## src/rtl/fpa_note_display_sequencer_if.sv

```systemverilog
// ---------------------------------------------------------------------------
// fpa_note_display_sequencer_if
// Bundle between the music-player voice channels, the note display
// sequencer and the VGA text driver.
//   master : player/driver side. Drives notes, strobes and frame_start.
//            Observes the displayed notes and the shared write port.
//   slave  : sequencer side. The mirror image of master.
// Signals:
//   input_noteN, new_note_available_N  per-voice note index and new-note strobe
//   frame_start                        one-cycle pulse at raster (0,0)
//   cur_noteN, prev_noteN              displayed current/previous notes
//   disp_we/voice/cur/prev             shared display write port
//   busy, ovf_count                    commit in progress, dropped-event count
// ---------------------------------------------------------------------------
interface fpa_note_display_sequencer_if #(
    parameter int NOTE_W = 6,
    parameter int OVF_W  = 8
);
    logic [NOTE_W-1:0] input_note1, input_note2, input_note3;
    logic              new_note_available_1, new_note_available_2, new_note_available_3;
    logic              frame_start;
    logic [NOTE_W-1:0] cur_note1, cur_note2, cur_note3;
    logic [NOTE_W-1:0] prev_note1, prev_note2, prev_note3;
    logic              disp_we;
    logic [1:0]        disp_voice;
    logic [NOTE_W-1:0] disp_cur, disp_prev;
    logic              busy;
    logic [OVF_W-1:0]  ovf_count;

    modport master (
        output input_note1, input_note2, input_note3,
        output new_note_available_1, new_note_available_2, new_note_available_3,
        output frame_start,
        input  cur_note1, cur_note2, cur_note3,
        input  prev_note1, prev_note2, prev_note3,
        input  disp_we, disp_voice, disp_cur, disp_prev,
        input  busy, ovf_count
    );

    modport slave (
        input  input_note1, input_note2, input_note3,
        input  new_note_available_1, new_note_available_2, new_note_available_3,
        input  frame_start,
        output cur_note1, cur_note2, cur_note3,
        output prev_note1, prev_note2, prev_note3,
        output disp_we, disp_voice, disp_cur, disp_prev,
        output busy, ovf_count
    );
endinterface

```

## src/rtl/fpa_note_display_sequencer.sv

```systemverilog
// ---------------------------------------------------------------------------
// fpa_note_display_sequencer
// Captures new notes from three voices and stages them. Commits the staged
// notes to the displayed cur/prev registers only at frame start, so the
// raster never shows a half-updated frame. Commits go through one shared
// write port, one voice per cycle, in round-robin order.
// Ports:
//   clk    system/pixel clock
//   rst_n  asynchronous active-low reset
//   bus    fpa_note_display_sequencer_if.slave (see interface header)
// ---------------------------------------------------------------------------

// Per-voice capture lane: strobe synchronizer, rising-edge detect, staged
// note and pending flag.
module fpa_note_voice_capture #(
    parameter int NOTE_W      = 6,
    parameter int SYNC_STAGES = 2
) (
    input  logic              clk,
    input  logic              rst_n,
    input  logic              strobe,     // possibly asynchronous new-note level
    input  logic [NOTE_W-1:0] note,
    input  logic              commit,     // this voice is committed this cycle
    output logic              pending,
    output logic [NOTE_W-1:0] staged,
    output logic              overwrite   // staged note replaced before commit
);
    logic [SYNC_STAGES-1:0] sync_q;
    logic                   last_q;
    logic                   rise;

    assign rise      = sync_q[SYNC_STAGES-1] & ~last_q;
    // An edge in the same cycle as this voice's commit only re-stages the
    // note. The old value still reaches the display, so nothing is dropped.
    assign overwrite = rise & pending & ~commit;

    always_ff @(posedge clk or negedge rst_n) begin
        if (!rst_n) begin
            sync_q  <= '0;
            last_q  <= 1'b0;
            pending <= 1'b0;
            staged  <= '0;
        end else begin
            sync_q <= {sync_q[SYNC_STAGES-2:0], strobe};
            last_q <= sync_q[SYNC_STAGES-1];
            if (rise) begin
                staged  <= note;
                pending <= 1'b1;          // a new set wins over a commit clear
            end else if (commit) begin
                pending <= 1'b0;
            end
        end
    end
endmodule

module fpa_note_display_sequencer #(
    parameter int NOTE_W      = 6,
    parameter int SYNC_STAGES = 2,
    parameter int OVF_W       = 8
) (
    input  logic                      clk,
    input  logic                      rst_n,
    fpa_note_display_sequencer_if.slave bus
);
    localparam int NV = 3;

    typedef enum logic {IDLE = 1'b0, COMMIT = 1'b1} state_t;

    state_t                   state_q, state_d;
    logic [NV-1:0][NOTE_W-1:0] in_note, staged, cur_q, prev_q;
    logic [NV-1:0]            strobe, pending, overwrite, commit_hit;
    logic [NV-1:0]            commit_mask_q, src, sel_onehot;
    logic [1:0]               rr_q, sel;
    logic                     sel_found, issue, busy;
    logic                     disp_we_q;
    logic [1:0]               disp_voice_q;
    logic [NOTE_W-1:0]        disp_cur_q, disp_prev_q;
    logic [OVF_W-1:0]         ovf_q, ovf_next;
    logic [1:0]               ovf_inc;
    logic [OVF_W:0]           ovf_sum;
    logic [2:0]               idx;

    assign in_note = {bus.input_note3, bus.input_note2, bus.input_note1};
    assign strobe  = {bus.new_note_available_3, bus.new_note_available_2,
                      bus.new_note_available_1};

    for (genvar v = 0; v < NV; v++) begin : g_voice
        fpa_note_voice_capture #(
            .NOTE_W      (NOTE_W),
            .SYNC_STAGES (SYNC_STAGES)
        ) u_cap (
            .clk       (clk),
            .rst_n     (rst_n),
            .strobe    (strobe[v]),
            .note      (in_note[v]),
            .commit    (commit_hit[v]),
            .pending   (pending[v]),
            .staged    (staged[v]),
            .overwrite (overwrite[v])
        );
    end

    // Round-robin pick: first set bit of src at or after rr_q, wrapping 2->0.
    always_comb begin
        sel       = '0;
        sel_found = 1'b0;
        idx       = '0;
        for (int k = 0; k < NV; k++) begin
            idx = {1'b0, rr_q} + 3'(k);
            if (idx >= 3'(NV)) idx = idx - 3'(NV);
            if (!sel_found && src[idx[1:0]]) begin
                sel       = idx[1:0];
                sel_found = 1'b1;
            end
        end
    end

    assign sel_onehot = {{(NV-1){1'b0}}, 1'b1} << sel;
    assign commit_hit = issue ? sel_onehot : '0;

    // FSM: state register
    always_ff @(posedge clk or negedge rst_n) begin
        if (!rst_n) state_q <= IDLE;
        else        state_q <= state_d;
    end

    // FSM: next state. COMMIT exits once every masked voice has been issued.
    always_comb begin
        state_d = state_q;
        case (state_q)
            IDLE:    if (bus.frame_start && (|pending)) state_d = COMMIT;
            COMMIT:  if (commit_mask_q == '0)           state_d = IDLE;
            default: state_d = IDLE;
        endcase
    end

    // FSM: outputs. The write-port registers are loaded one cycle ahead, so a
    // voice is issued on the frame_start edge and each following COMMIT cycle
    // while voices remain. disp_we then lines up exactly with busy.
    always_comb begin
        busy  = (state_q == COMMIT);
        src   = busy ? commit_mask_q : pending;
        issue = sel_found & (busy | bus.frame_start);
    end

    // Saturating dropped-event counter. Several voices can overwrite in the
    // same cycle.
    always_comb begin
        ovf_inc  = {1'b0, overwrite[0]} + {1'b0, overwrite[1]} + {1'b0, overwrite[2]};
        ovf_sum  = {1'b0, ovf_q} + {{(OVF_W-1){1'b0}}, ovf_inc};
        ovf_next = ovf_sum[OVF_W] ? '1 : ovf_sum[OVF_W-1:0];
    end

    always_ff @(posedge clk or negedge rst_n) begin
        if (!rst_n) begin
            cur_q         <= '0;
            prev_q        <= '0;
            commit_mask_q <= '0;
            rr_q          <= '0;
            disp_we_q     <= 1'b0;
            disp_voice_q  <= '0;
            disp_cur_q    <= '0;
            disp_prev_q   <= '0;
            ovf_q         <= '0;
        end else begin
            disp_we_q <= issue;
            ovf_q     <= ovf_next;
            if (issue) begin
                // The mask holds voices not yet issued. The voice issued on
                // entry is removed as the pending snapshot is latched.
                commit_mask_q <= src & ~sel_onehot;
                disp_voice_q  <= sel;
                disp_cur_q    <= staged[sel];
                disp_prev_q   <= cur_q[sel];
                cur_q[sel]    <= staged[sel];
                prev_q[sel]   <= cur_q[sel];
                rr_q          <= (sel == 2'd2) ? 2'd0 : sel + 2'd1;
            end
        end
    end

    assign bus.cur_note1  = cur_q[0];
    assign bus.cur_note2  = cur_q[1];
    assign bus.cur_note3  = cur_q[2];
    assign bus.prev_note1 = prev_q[0];
    assign bus.prev_note2 = prev_q[1];
    assign bus.prev_note3 = prev_q[2];
    assign bus.disp_we    = disp_we_q;
    assign bus.disp_voice = disp_voice_q;
    assign bus.disp_cur   = disp_cur_q;
    assign bus.disp_prev  = disp_prev_q;
    assign bus.busy       = busy;
    assign bus.ovf_count  = ovf_q;
endmodule

```

## src/flat_wrapper.sv

```systemverilog
// flat-port wrapper written by rule: the top's interface ports become plain ports
module fpa_note_display_sequencer_flat 
#(
    parameter int NOTE_W      = 6,
    parameter int SYNC_STAGES = 2,
    parameter int OVF_W       = 8
)
  (clk, rst_n, bus_input_note1, bus_input_note2, bus_input_note3, bus_new_note_available_1, bus_new_note_available_2, bus_new_note_available_3, bus_frame_start, bus_cur_note1, bus_cur_note2, bus_cur_note3, bus_prev_note1, bus_prev_note2, bus_prev_note3, bus_disp_we, bus_disp_voice, bus_disp_cur, bus_disp_prev, bus_busy, bus_ovf_count);
  fpa_note_display_sequencer_if #(.NOTE_W(NOTE_W), .OVF_W(OVF_W)) bus_i ();
  input  logic clk;
  input  logic rst_n;
  input wire logic [$bits(bus_i.input_note1)-1:0] bus_input_note1;
  input wire logic [$bits(bus_i.input_note2)-1:0] bus_input_note2;
  input wire logic [$bits(bus_i.input_note3)-1:0] bus_input_note3;
  input wire logic [$bits(bus_i.new_note_available_1)-1:0] bus_new_note_available_1;
  input wire logic [$bits(bus_i.new_note_available_2)-1:0] bus_new_note_available_2;
  input wire logic [$bits(bus_i.new_note_available_3)-1:0] bus_new_note_available_3;
  input wire logic [$bits(bus_i.frame_start)-1:0] bus_frame_start;
  output wire logic [$bits(bus_i.cur_note1)-1:0] bus_cur_note1;
  output wire logic [$bits(bus_i.cur_note2)-1:0] bus_cur_note2;
  output wire logic [$bits(bus_i.cur_note3)-1:0] bus_cur_note3;
  output wire logic [$bits(bus_i.prev_note1)-1:0] bus_prev_note1;
  output wire logic [$bits(bus_i.prev_note2)-1:0] bus_prev_note2;
  output wire logic [$bits(bus_i.prev_note3)-1:0] bus_prev_note3;
  output wire logic [$bits(bus_i.disp_we)-1:0] bus_disp_we;
  output wire logic [$bits(bus_i.disp_voice)-1:0] bus_disp_voice;
  output wire logic [$bits(bus_i.disp_cur)-1:0] bus_disp_cur;
  output wire logic [$bits(bus_i.disp_prev)-1:0] bus_disp_prev;
  output wire logic [$bits(bus_i.busy)-1:0] bus_busy;
  output wire logic [$bits(bus_i.ovf_count)-1:0] bus_ovf_count;
  assign bus_i.input_note1 = bus_input_note1;
  assign bus_i.input_note2 = bus_input_note2;
  assign bus_i.input_note3 = bus_input_note3;
  assign bus_i.new_note_available_1 = bus_new_note_available_1;
  assign bus_i.new_note_available_2 = bus_new_note_available_2;
  assign bus_i.new_note_available_3 = bus_new_note_available_3;
  assign bus_i.frame_start = bus_frame_start;
  assign bus_cur_note1 = bus_i.cur_note1;
  assign bus_cur_note2 = bus_i.cur_note2;
  assign bus_cur_note3 = bus_i.cur_note3;
  assign bus_prev_note1 = bus_i.prev_note1;
  assign bus_prev_note2 = bus_i.prev_note2;
  assign bus_prev_note3 = bus_i.prev_note3;
  assign bus_disp_we = bus_i.disp_we;
  assign bus_disp_voice = bus_i.disp_voice;
  assign bus_disp_cur = bus_i.disp_cur;
  assign bus_disp_prev = bus_i.disp_prev;
  assign bus_busy = bus_i.busy;
  assign bus_ovf_count = bus_i.ovf_count;
  fpa_note_display_sequencer #(.NOTE_W(NOTE_W), .SYNC_STAGES(SYNC_STAGES), .OVF_W(OVF_W)) u_core (.clk(clk), .rst_n(rst_n), .bus(bus_i));
endmodule
```

## config.mk

```make
export PLATFORM = asap7
export DESIGN_NAME = fpa_note_display_sequencer_flat
export DESIGN_NICKNAME = d
export VERILOG_FILES = /design/src/rtl/fpa_note_display_sequencer_if.sv /design/src/rtl/fpa_note_display_sequencer.sv /design/src/flat_wrapper.sv
export SDC_FILE = /design/constraint.sdc
export NUM_CORES = 1
export LEC_CHECK = 0
export ABC_AREA = 1
export BUFFER_PORTS_ARGS = -buffer_cell BUFx2_ASAP7_75t_R
export CORE_MARGIN = 1.2
export CORE_UTILIZATION = 50
export CORNER = WC
export CTS_BUF_LIST = BUFx8_ASAP7_75t_R
export CTS_CLUSTER_DIAMETER = 10
export DETAILED_ROUTE_END_ITERATION = 10
export GPL_TIMING_DRIVEN = 0
export HOLD_SLACK_MARGIN = 3.0
export PLACE_DENSITY_LB_ADDON = 0.2
export SLEW_MARGIN = 10
export SYNTH_ARGS = -nofsm -noshare
export SYNTH_HDL_FRONTEND = slang
export SYNTH_SLANG_ARGS = --single-unit
export TNS_END_PERCENT = 5
```

## constraint.sdc

```tcl
# times in ps, capacitances in fF
create_clock -name clk -period 2400 [get_ports clk]
set_input_delay 360 -clock clk [delete_from_list [all_inputs] [get_ports clk]]
set_output_delay 360 -clock clk [all_outputs]
set_load 3 [all_outputs]
```

==> impl_metrics.py, run 1 <==
metrics = {
    "clocking": {
        "clkSinkCount": 93,
        "cts-root-buf": "BUFx8",
        "path_clk_slew_ps": 25,
        "cts_resized": 0,
        "cts_buffers": 9,
        "hold_buffers": 0,
        "cts_setup_buffers": 0,
        "cts_max_level": 3,
        "cts_tree": "done",
        "clk_path_buf_depth": 2,
        "clk_latency_ps": 78,
    },
    "detailed_routing": {
        "drtPass1Iterations": 3,
        "final_antenna_net_count": 0,
        "drc": 0,
        "num_vias": 4512,
        "initialDrtViolationCount": 104,
        "via_per_inst": 6.10,
        "wl_mm": 1.36,
        "wl_per_cell_um": 1.83,
    },
    "finish": {
        "final_cell_mix": "DFFASRHQNx1, TIEHIx1, BUFx2",
        "layout.nets": 677,
        "fin_cells": 740,
        "register_area_um2": 35.3,
        "multi_input_area_um2": 27.4,
        "antennaDiodeCount": 0,
        "area_delta_synth_final_pct": 22.3,
        "fillers": 743,
        "largest_register_ffs": 18,
        "layout-drive-gt1-share_pct": 25.5,
        "top_register": "u_core.g_voice.u_cap.staged",
    },
    "synth": {
        "yosysWarnings": 1,
        "synth-seq-cells": 93,
        "async_flop_share_pct": 100,
        "syn_area_per_cell_um2": 0.148,
        "synth.distinct_cells": 31,
        "syn_area_um2": 68.7,
        "syn-instance-count": 463,
        "synthFlopType": "DFFASRHQNx1",
        "ys_seq_area_share_pct": 51.3,
    },
    "worst_setup_path": {
        "crit_type": "in -> reg",
        "crit_fanout": 9,
        "worstPathCellList": "BUFx2 > NOR2x1 > NOR2x2 > INVx3 > NOR2x2 > OR3x1 > FAx1 > INVx1 > NOR2x1 > INVx1 > FAx1 > NAND2x1 > NOR2x1 > AND3x1 > AND3x1 > INVx1 > OAI21x1",
        "crit_buf_inv": 5,
        "max_stage_delay_ps": 89,
        "critPathTopFamily": "simple AND/OR/NAND/NOR gates",
        "slowest_stage": "FAx1",
        "arrival_ps": 1065,
        "crit_path_end_kind": "flop",
        "critPathLaunchType": "input pin",
        "cp_data_required_time_ps": 2444,
    },
    "grt": {
        "grt_usage_pct": 8.79,
        "use_m3_pct": 17.7,
        "grt_pass1_vias": 4318,
        "grt_max_degree": 35,
        "top_usage_layer": "M2",
        "use_m4_pct": 2.72,
        "grt-ovfl-total": 0,
        "grt_pass1_wl_mm": 2.19,
        "use_m2_pct": 19.8,
    },
    "die": {
        "rows": 42,
        "start_util_pct": 52.0,
        "die-area_um2": 200,
        "die_w_um": 14.1,
        "die_h_um": 14.1,
        "core_area_um2": 132,
        "ios": 84,
    },
    "place": {
        "gp_congestion": 0.540,
        "numPortBuffers": 83,
        "dp_hpwl_mm": 1.03,
        "dp_cells": 724,
    },
    "timing": {
        "finalSetupViolCount": 0,
        "final.min_clock_period_ps": 1022,
        "finClkSkew_ps": 4.61,
        "max_freq_mhz": 979,
        "finalMaxSlewViolations": 0,
        "timing.slew.headroom_pct": 67.0,
        "min_period_over_period_pct": 42.6,
        "hold_violations": 0,
        "rsz0062_at_grt": "false",
        "fin_tns_setup_ps": 0,
        "worstMarginPinSlew_ps": 106,
    },
    "flow_run": {
        "drv_cap": 0,
    },
    "worst_hold_path": {
        "hold_class": "reg -> reg",
    },
    "outcome": {
        "outcome": "completed",
    },
}
==> cell type report <==
class	count	share of cell area, %
buffer	19	2.36
clock buffer	10	2.08
clock inverter	6	0.434
inverter	89	4.86
multi-input combinational	261	32.6
sequential	93	41.9
tap	84	2.91
tie	93	4.84
timing repair buffer	85	8.01
==> metrics by stage <==
step / instance area [um^2] / setup WS (ps) / hold slack [ps] / util, %
after floorplan: 72.8 / 1398 / 67.2 / -
after global placement: 81.3 / 1303 / 67.4 / 61.4
after detailed placement: 82.0 / 1294 / 68.4 / 62.0
after CTS: 84.1 / 1376 / 68.1 / 63.6
after global routing: 84.1 / 1337 / 71.5 / 63.6
final: 84.1 / 1378 / 67.9 / 63.6
==> worst paths after layout <==
check / endpoint / start / slack [ps] / cells after the start
max in group asynchronous: u_core.g_voice[0].u_cap.staged[0]$_DFFE_PN0P_ / rst_n / 1962 / 3
min in group asynchronous: u_core.bus.prev_note2[3]$_DFFE_PN0P_ / rst_n / 287 / 1
worst max register to register: u_core.bus.ovf_count[3]$_DFF_PN0_ / u_core.rr_q[0]$_DFFE_PN0P_ / 1401 / 20
worst min register to register: u_core.g_voice[1].u_cap.sync_q[1]$_DFF_PN0_ / u_core.g_voice[1].u_cap.sync_q[0]$_DFF_PN0_ / 68 / 1
worst max-delay path: u_core.bus.ovf_count[3]$_DFF_PN0_ / bus_frame_start / 1378 / 17
worst min-delay path: u_core.g_voice[1].u_cap.sync_q[1]$_DFF_PN0_ / u_core.g_voice[1].u_cap.sync_q[0]$_DFF_PN0_ / 68 / 1
==> cell families (layout without fill, tap and decap cells) <==
kind of cell | after synthesis | in the layout | synth area share, %
AOI/OAI and AO/OA | 119 | 119 | 19.2
xor gates and xnor gates | 1 | 1 | 0.233
adders and majority gates | 2 | 2 | 0.594
buffers and inverters | 108 | 209 | 8.82
DFF | 93 | 93 | 51.3
other | 1 | 93 | 0.0636
and+or+nand+nor | 139 | 139 | 19.9
==> layer usage <==
metal / up-vias / wire length, um
M5: 0 / 49
M6: 0 / 0
M7: - / 0
M1: 1700 / -
M3: 263 / 670
M2: 2502 / 481
M4: 47 / 156
==> cell usage after synthesis, types with 3 or more instances <==
library cell  number  area (um^2)
BUFx3              7        0.612
NOR2x1            59         5.16
AOI21x1           59         6.88
AO21x1            27         2.36
INVx2              4        0.233
INVx1             82         3.59
NAND2x2            5        0.729
OR2x2              4        0.350
DFFASRHQNx1       93         35.3
OR3x1              3        0.262
AND3x1             4        0.350
BUFx2              8        0.583
NAND2x1           30         2.62
AND2x2            12         1.05
OAI21x1           28         3.27
NOR2x2            18         2.62
Power of run 1 is not shown: default switching activity piles up to over one toggle a cycle in this logic, so the estimate is an artifact.
==> run 2: changes to the inputs <==
clock period = 1060 ps   (was 2400 ps; I/O delays follow)
==> run 2 against run 1 <==
Core utilization grew 0.066 points. Worst hold slack is the same. Clock skew shrank 0.19 ps. Critical path depth grew 4. First-iteration DRC count grew 0.96%. Via count shrank 0.18%. Routed wire length grew 0.37%. Die area is the same. Design area grew 0.10%.
==> impl_metrics.py, run 2 (synthesized netlist as in run 1, its figures left out) <==
metrics = {
    "finish": {
        "antennaDiodeCount": 0,
        "final_cell_mix": "DFFASRHQNx1, TIEHIx1, BUFx2",
        "top_register": "u_core.g_voice.u_cap.staged",
        "area_delta_synth_final_pct": 22.4,
        "layout.nets": 678,
        "largest_register_ffs": 18,
        "layout-drive-gt1-share_pct": 25.6,
    },
    "place": {
        "numPortBuffers": 83,
        "dp_slack_ps": 62.6,
        "dp_hpwl_mm": 1.03,
        "gp_congestion": 0.540,
    },
    "grt": {
        "grt_pass1_vias": 4318,
        "grt-ovfl-total": 0,
        "grt_pass1_wl_mm": 2.19,
        "grt_usage_pct": 8.79,
        "grt_max_degree": 35,
    },
    "timing": {
        "fin_tns_setup_ps": 0,
        "finalMaxSlewViolations": 0,
        "rsz0062_at_grt": "false",
        "fin_ws_ps": 69.1,
        "worstMarginPinSlew_ps": 104,
        "min_period_over_period_pct": 93.5,
        "max_freq_mhz": 1010,
        "timing.slew.headroom_pct": 67.6,
        "finalSetupViolCount": 0,
        "final.min_clock_period_ps": 991,
        "hold_violations": 0,
        "finClkSkew_ps": 4.42,
    },
    "worst_setup_path": {
        "r2r-start": "u_core.rr_q[0]$_DFFE_PN0P_",
        "crit_fanout": 9,
        "critPathLaunchType": "flop",
        "slowest_stage": "DFFASRHQNx1",
        "crit_type": "reg -> reg",
        "r2r_setup_slack_ps": 69,
        "max_stage_delay_ps": 111,
        "cp_data_required_time_ps": 1105,
        "rr_worst_depth": 21,
        "crit_top_cell": "INVx1",
        "worstPathCellList": "INVx1 > NAND2x1 > AOI21x1 > AOI211x1 > NAND2x1 > OAI21x1 > NOR2x2 > NOR2x2 > OR3x1 > FAx1 > BUFx3 > INVx1 > NOR2x1 > INVx1 > FAx1 > NAND2x1 > NOR2x1 > AND3x1 > AND3x1 > INVx1 > OAI21x1",
        "crit_path_end_kind": "flop",
        "arrival_ps": 1036,
        "rr_endpoint": "u_core.bus.ovf_count[3]$_DFF_PN0_",
    },
    "worst_hold_path": {
        "hp-start": "u_core.g_voice[1].u_cap.sync_q[0]$_DFF_PN0_",
        "holdPathStages": 1,
        "hold_class": "reg -> reg",
        "worst_hold_path.endpoint": "u_core.g_voice[1].u_cap.sync_q[1]$_DFF_PN0_",
    },
    "die": {
        "ios": 84,
        "die_w_um": 14.1,
        "die_h_um": 14.1,
        "rows": 42,
        "core_area_um2": 132,
        "die-area_um2": 200,
        "start_util_pct": 52.0,
    },
    "clocking": {
        "hold_buffers": 0,
        "clk_path_buf_depth": 2,
        "path_clk_slew_ps": 25,
        "cts_buffers": 9,
        "clkSinkCount": 93,
        "clk_latency_ps": 78,
        "cts_tree": "done",
        "cts_max_level": 3,
        "cts-root-buf": "BUFx8",
    },
    "detailed_routing": {
        "wl_per_cell_um": 1.84,
        "drtPass1Iterations": 3,
        "final_antenna_net_count": 0,
        "via_per_inst": 6.08,
        "drc": 0,
        "initialDrtViolationCount": 105,
        "wl_mm": 1.36,
        "num_vias": 4504,
    },
    "flow_run": {
        "drv_cap": 0,
    },
    "outcome": {
        "outcome": "completed",
    },
}
==> run 2: how the worst max path moves through the flow <==
| stage | end | cells after the start | from |
|---|---|---|---|
| floorplan | u_core.bus.ovf_count[3]$_DFF_PN0_ | 21 | u_core.bus.disp_we$_DFF_PN0_ |
| global route | u_core.bus.ovf_count[3]$_DFF_PN0_ | 21 | u_core.rr_q[0]$_DFFE_PN0P_ |
| global placement | u_core.bus.ovf_count[3]$_DFF_PN0_ | 20 | u_core.rr_q[0]$_DFFE_PN0P_ |
| detailed placement | u_core.bus.ovf_count[3]$_DFF_PN0_ | 20 | u_core.rr_q[0]$_DFFE_PN0P_ |
| finish | u_core.bus.ovf_count[3]$_DFF_PN0_ | 21 | u_core.rr_q[0]$_DFFE_PN0P_ |
| CTS | u_core.bus.ovf_count[3]$_DFF_PN0_ | 20 | u_core.rr_q[0]$_DFFE_PN0P_ |
==> run 2: layout make-up <==
type	instances	area [um^2]
Multi-Input combinational cell	261	27.4
Timing Repair Buffer	86	6.82
Inverter	89	4.08
Tie cell	93	4.07
Clock inverter	6	0.365
Fill cell	742	48.1
Clock buffer	10	1.75
Buffer	19	1.98
Sequential cell	93	35.3
Tap cell	84	2.45
==> run 2: routing by layer <==
layer / track usage, % / vias up / wire, um
M4: 2.72 / 49 / 151
M5: 2.99 / 0 / 50
M1: - / 1702 / -
M7: 0 / - / 0
M3: 17.7 / 253 / 676
M6: 0 / 0 / 0
M2: 19.8 / 2500 / 484
==> run 2: repair_timing <==
item,CTS,global route
resized for setup,0,0
endpoints found under the setup margin,0,1
setup buffers,0,1
==> run 2: per-stage QoR <==
stage / instance area (um^2) / hold slack [ps] / utilization [%] / cells
after floorplan: 72.8 / 67.2 / - / 555
after global placement: 81.3 / 67.4 / 61.4 / 722
after detailed placement: 82.0 / 68.4 / 62.0 / 724
after CTS: 84.1 / 68.1 / 63.6 / 740
after global routing: 84.2 / 71.5 / 63.6 / 741
final: 84.2 / 67.9 / 63.6 / 741
==> run 2: worst max-delay path, delay by kind of cell, from the launching register on <==
kind	cells	cell delay [ps]
DFF	1	111
and+or+nand+nor	10	466
buffers and inverters	5	156
AOI/OAI and AO/OA	4	116
adders and majority gates	2	104
Power of run 2 is left out for the same reason.
==> run 3: changes to the inputs <==
PLACE_DENSITY = 0.73   (was default)
PLACE_DENSITY_LB_ADDON = default   (was 0.2)
==> run 3 against run 2 <==
First-iteration DRC count up 2.9%. Clock skew decreased by 0.16 ps. Sequential cell count stayed put. Critical endpoint is now u_core.bus.ovf_count[0]$_DFF_PN0_. Largest cell class unchanged.
==> impl_metrics.py, run 3 (synthesized netlist as in run 1, its figures left out) <==
metrics = {
    "die": {
        "die_h_um": 14.1,
        "ios": 84,
        "die_w_um": 14.1,
        "core_area_um2": 132,
        "start_util_pct": 52.0,
        "die-area_um2": 200,
        "rows": 42,
    },
    "detailed_routing": {
        "wl_mm": 1.35,
        "drc": 0,
        "final_antenna_net_count": 0,
        "wl_per_cell_um": 1.82,
        "via_per_inst": 6.16,
        "m2_length_um": 480,
        "num_vias": 4554,
        "drtPass1Iterations": 3,
        "route.m4.wl_um": 155,
        "initialDrtViolationCount": 108,
        "wl_m3_um": 646,
    },
    "worst_setup_path": {
        "crit_fanout": 9,
        "slowest_stage": "DFFASRHQNx1",
        "rr_worst_depth": 20,
        "rr_endpoint": "u_core.bus.ovf_count[0]$_DFF_PN0_",
        "r2r-start": "u_core.rr_q[0]$_DFFE_PN0P_",
        "cp_data_required_time_ps": 1105,
        "critPathLaunchType": "flop",
        "crit_path_end_kind": "flop",
        "max_stage_delay_ps": 110,
        "crit_type": "reg -> reg",
        "worstPathCellList": "INVx1 > NAND2x1 > AOI21x1 > AOI211x1 > NAND2x1 > OAI21x1 > NOR2x2 > NOR2x2 > OR3x1 > FAx1 > INVx1 > NOR2x1 > INVx1 > FAx1 > NAND2x1 > NOR2x1 > AND3x1 > AND3x1 > INVx1 > OAI21x1",
        "crit_top_cell": "INVx1",
        "arrival_ps": 1057,
        "critPathLaunch": "u_core.rr_q[0]$_DFFE_PN0P_",
        "r2r_setup_slack_ps": 48,
    },
    "timing": {
        "hold_violations": 0,
        "final.min_clock_period_ps": 1012,
        "finalSetupViolCount": 0,
        "max_freq_mhz": 988,
        "timing.slew.headroom_pct": 64.0,
        "rsz0062_at_grt": "false",
        "min_period_over_period_pct": 95.5,
        "finClkSkew_ps": 4.27,
        "fin_tns_setup_ps": 0,
        "worstMarginPinSlew_ps": 115,
        "finalMaxSlewViolations": 0,
    },
    "grt": {
        "grt_usage_pct": 8.68,
        "grt_pass1_wl_mm": 2.18,
        "grt-ovfl-total": 0,
        "grt_max_degree": 45,
        "grt_pass1_vias": 4397,
    },
    "finish": {
        "antennaDiodeCount": 0,
        "top_register": "u_core.g_voice.u_cap.staged",
        "area_delta_synth_final_pct": 22.7,
        "multi_input_area_um2": 27.4,
        "largest_register_ffs": 18,
        "register_area_um2": 35.3,
        "layout-drive-gt1-share_pct": 25.3,
        "final_cell_mix": "DFFASRHQNx1, TIEHIx1, BUFx2",
        "fin_area_um2": 84.3,
        "fin_cells": 739,
        "fillers": 721,
        "layout.nets": 677,
        "final_util_pct": 63.7,
    },
    "place": {
        "numPortBuffers": 83,
        "dp_cells": 724,
        "placed_area_um2": 82.1,
        "dp_hpwl_mm": 1.03,
        "gp_congestion": 0.539,
    },
    "clocking": {
        "clkSinkCount": 93,
        "clk_latency_ps": 76,
        "clk_path_buf_depth": 2,
        "cts_buffers": 9,
        "cts_tree": "done",
        "path_clk_slew_ps": 24,
        "hold_buffers": 0,
        "cts_resized": 0,
        "cts-root-buf": "BUFx8",
        "cts_max_level": 3,
        "cts_setup_buffers": 0,
    },
    "worst_hold_path": {
        "holdPathStages": 1,
        "hp-start": "u_core.g_voice[1].u_cap.sync_q[0]$_DFF_PN0_",
        "hold_class": "reg -> reg",
        "worst_hold_path.endpoint": "u_core.g_voice[1].u_cap.sync_q[1]$_DFF_PN0_",
    },
    "outcome": {
        "outcome": "completed",
    },
    "flow_run": {
        "drv_cap": 0,
    },
}
-- run 3: final cells by class --
type                       count  area share [%]
sequential                    93            41.8
multi-input combinational    261            32.5
timing repair buffer          85            8.13
inverter                      89            4.84
tie                           93            4.82
tap                           84            2.91
clock buffer                  12            2.49
buffer                        19            2.35
clock inverter                 3           0.173
-- run 3: worst max-delay path: cells and delay by family (launching register included) --
kind	cells	cell delay [ps]
buffers and inverters	4	134
DFF	1	110
adders and majority gates	2	142
AOI/OAI and AO/OA	4	115
and+or+nand+nor	10	474
-- run 3: per-layer routing --
metal,GRT usage (%),up-vias,share of wire [%]
M7,0,-,0
M6,0,0,0
M5,3.81,0,4.7
M4,3.28,56,12
M3,16.9,282,48
M2,18.9,2517,36
M1,-,1699,-
-- run 3: how the worst max path moves through the flow --
stage | cells after the start | to
floorplan | 21 | u_core.bus.ovf_count[3]$_DFF_PN0_
global placement | 20 | u_core.bus.ovf_count[3]$_DFF_PN0_
detailed placement | 20 | u_core.bus.ovf_count[3]$_DFF_PN0_
CTS | 20 | u_core.bus.ovf_count[0]$_DFF_PN0_
global route | 20 | u_core.bus.ovf_count[3]$_DFF_PN0_
finish | 20 | u_core.bus.ovf_count[0]$_DFF_PN0_
-- run 3: through the flow --
stage	hold slack [ps]	worst slack, ps
after floorplan	67.2	155
after global placement	67.5	70.8
after detailed placement	68.5	55.4
after CTS	68.5	50.0
after global routing	70.6	0.152
final	68.1	47.8
Power of run 3 is left out for the same reason.
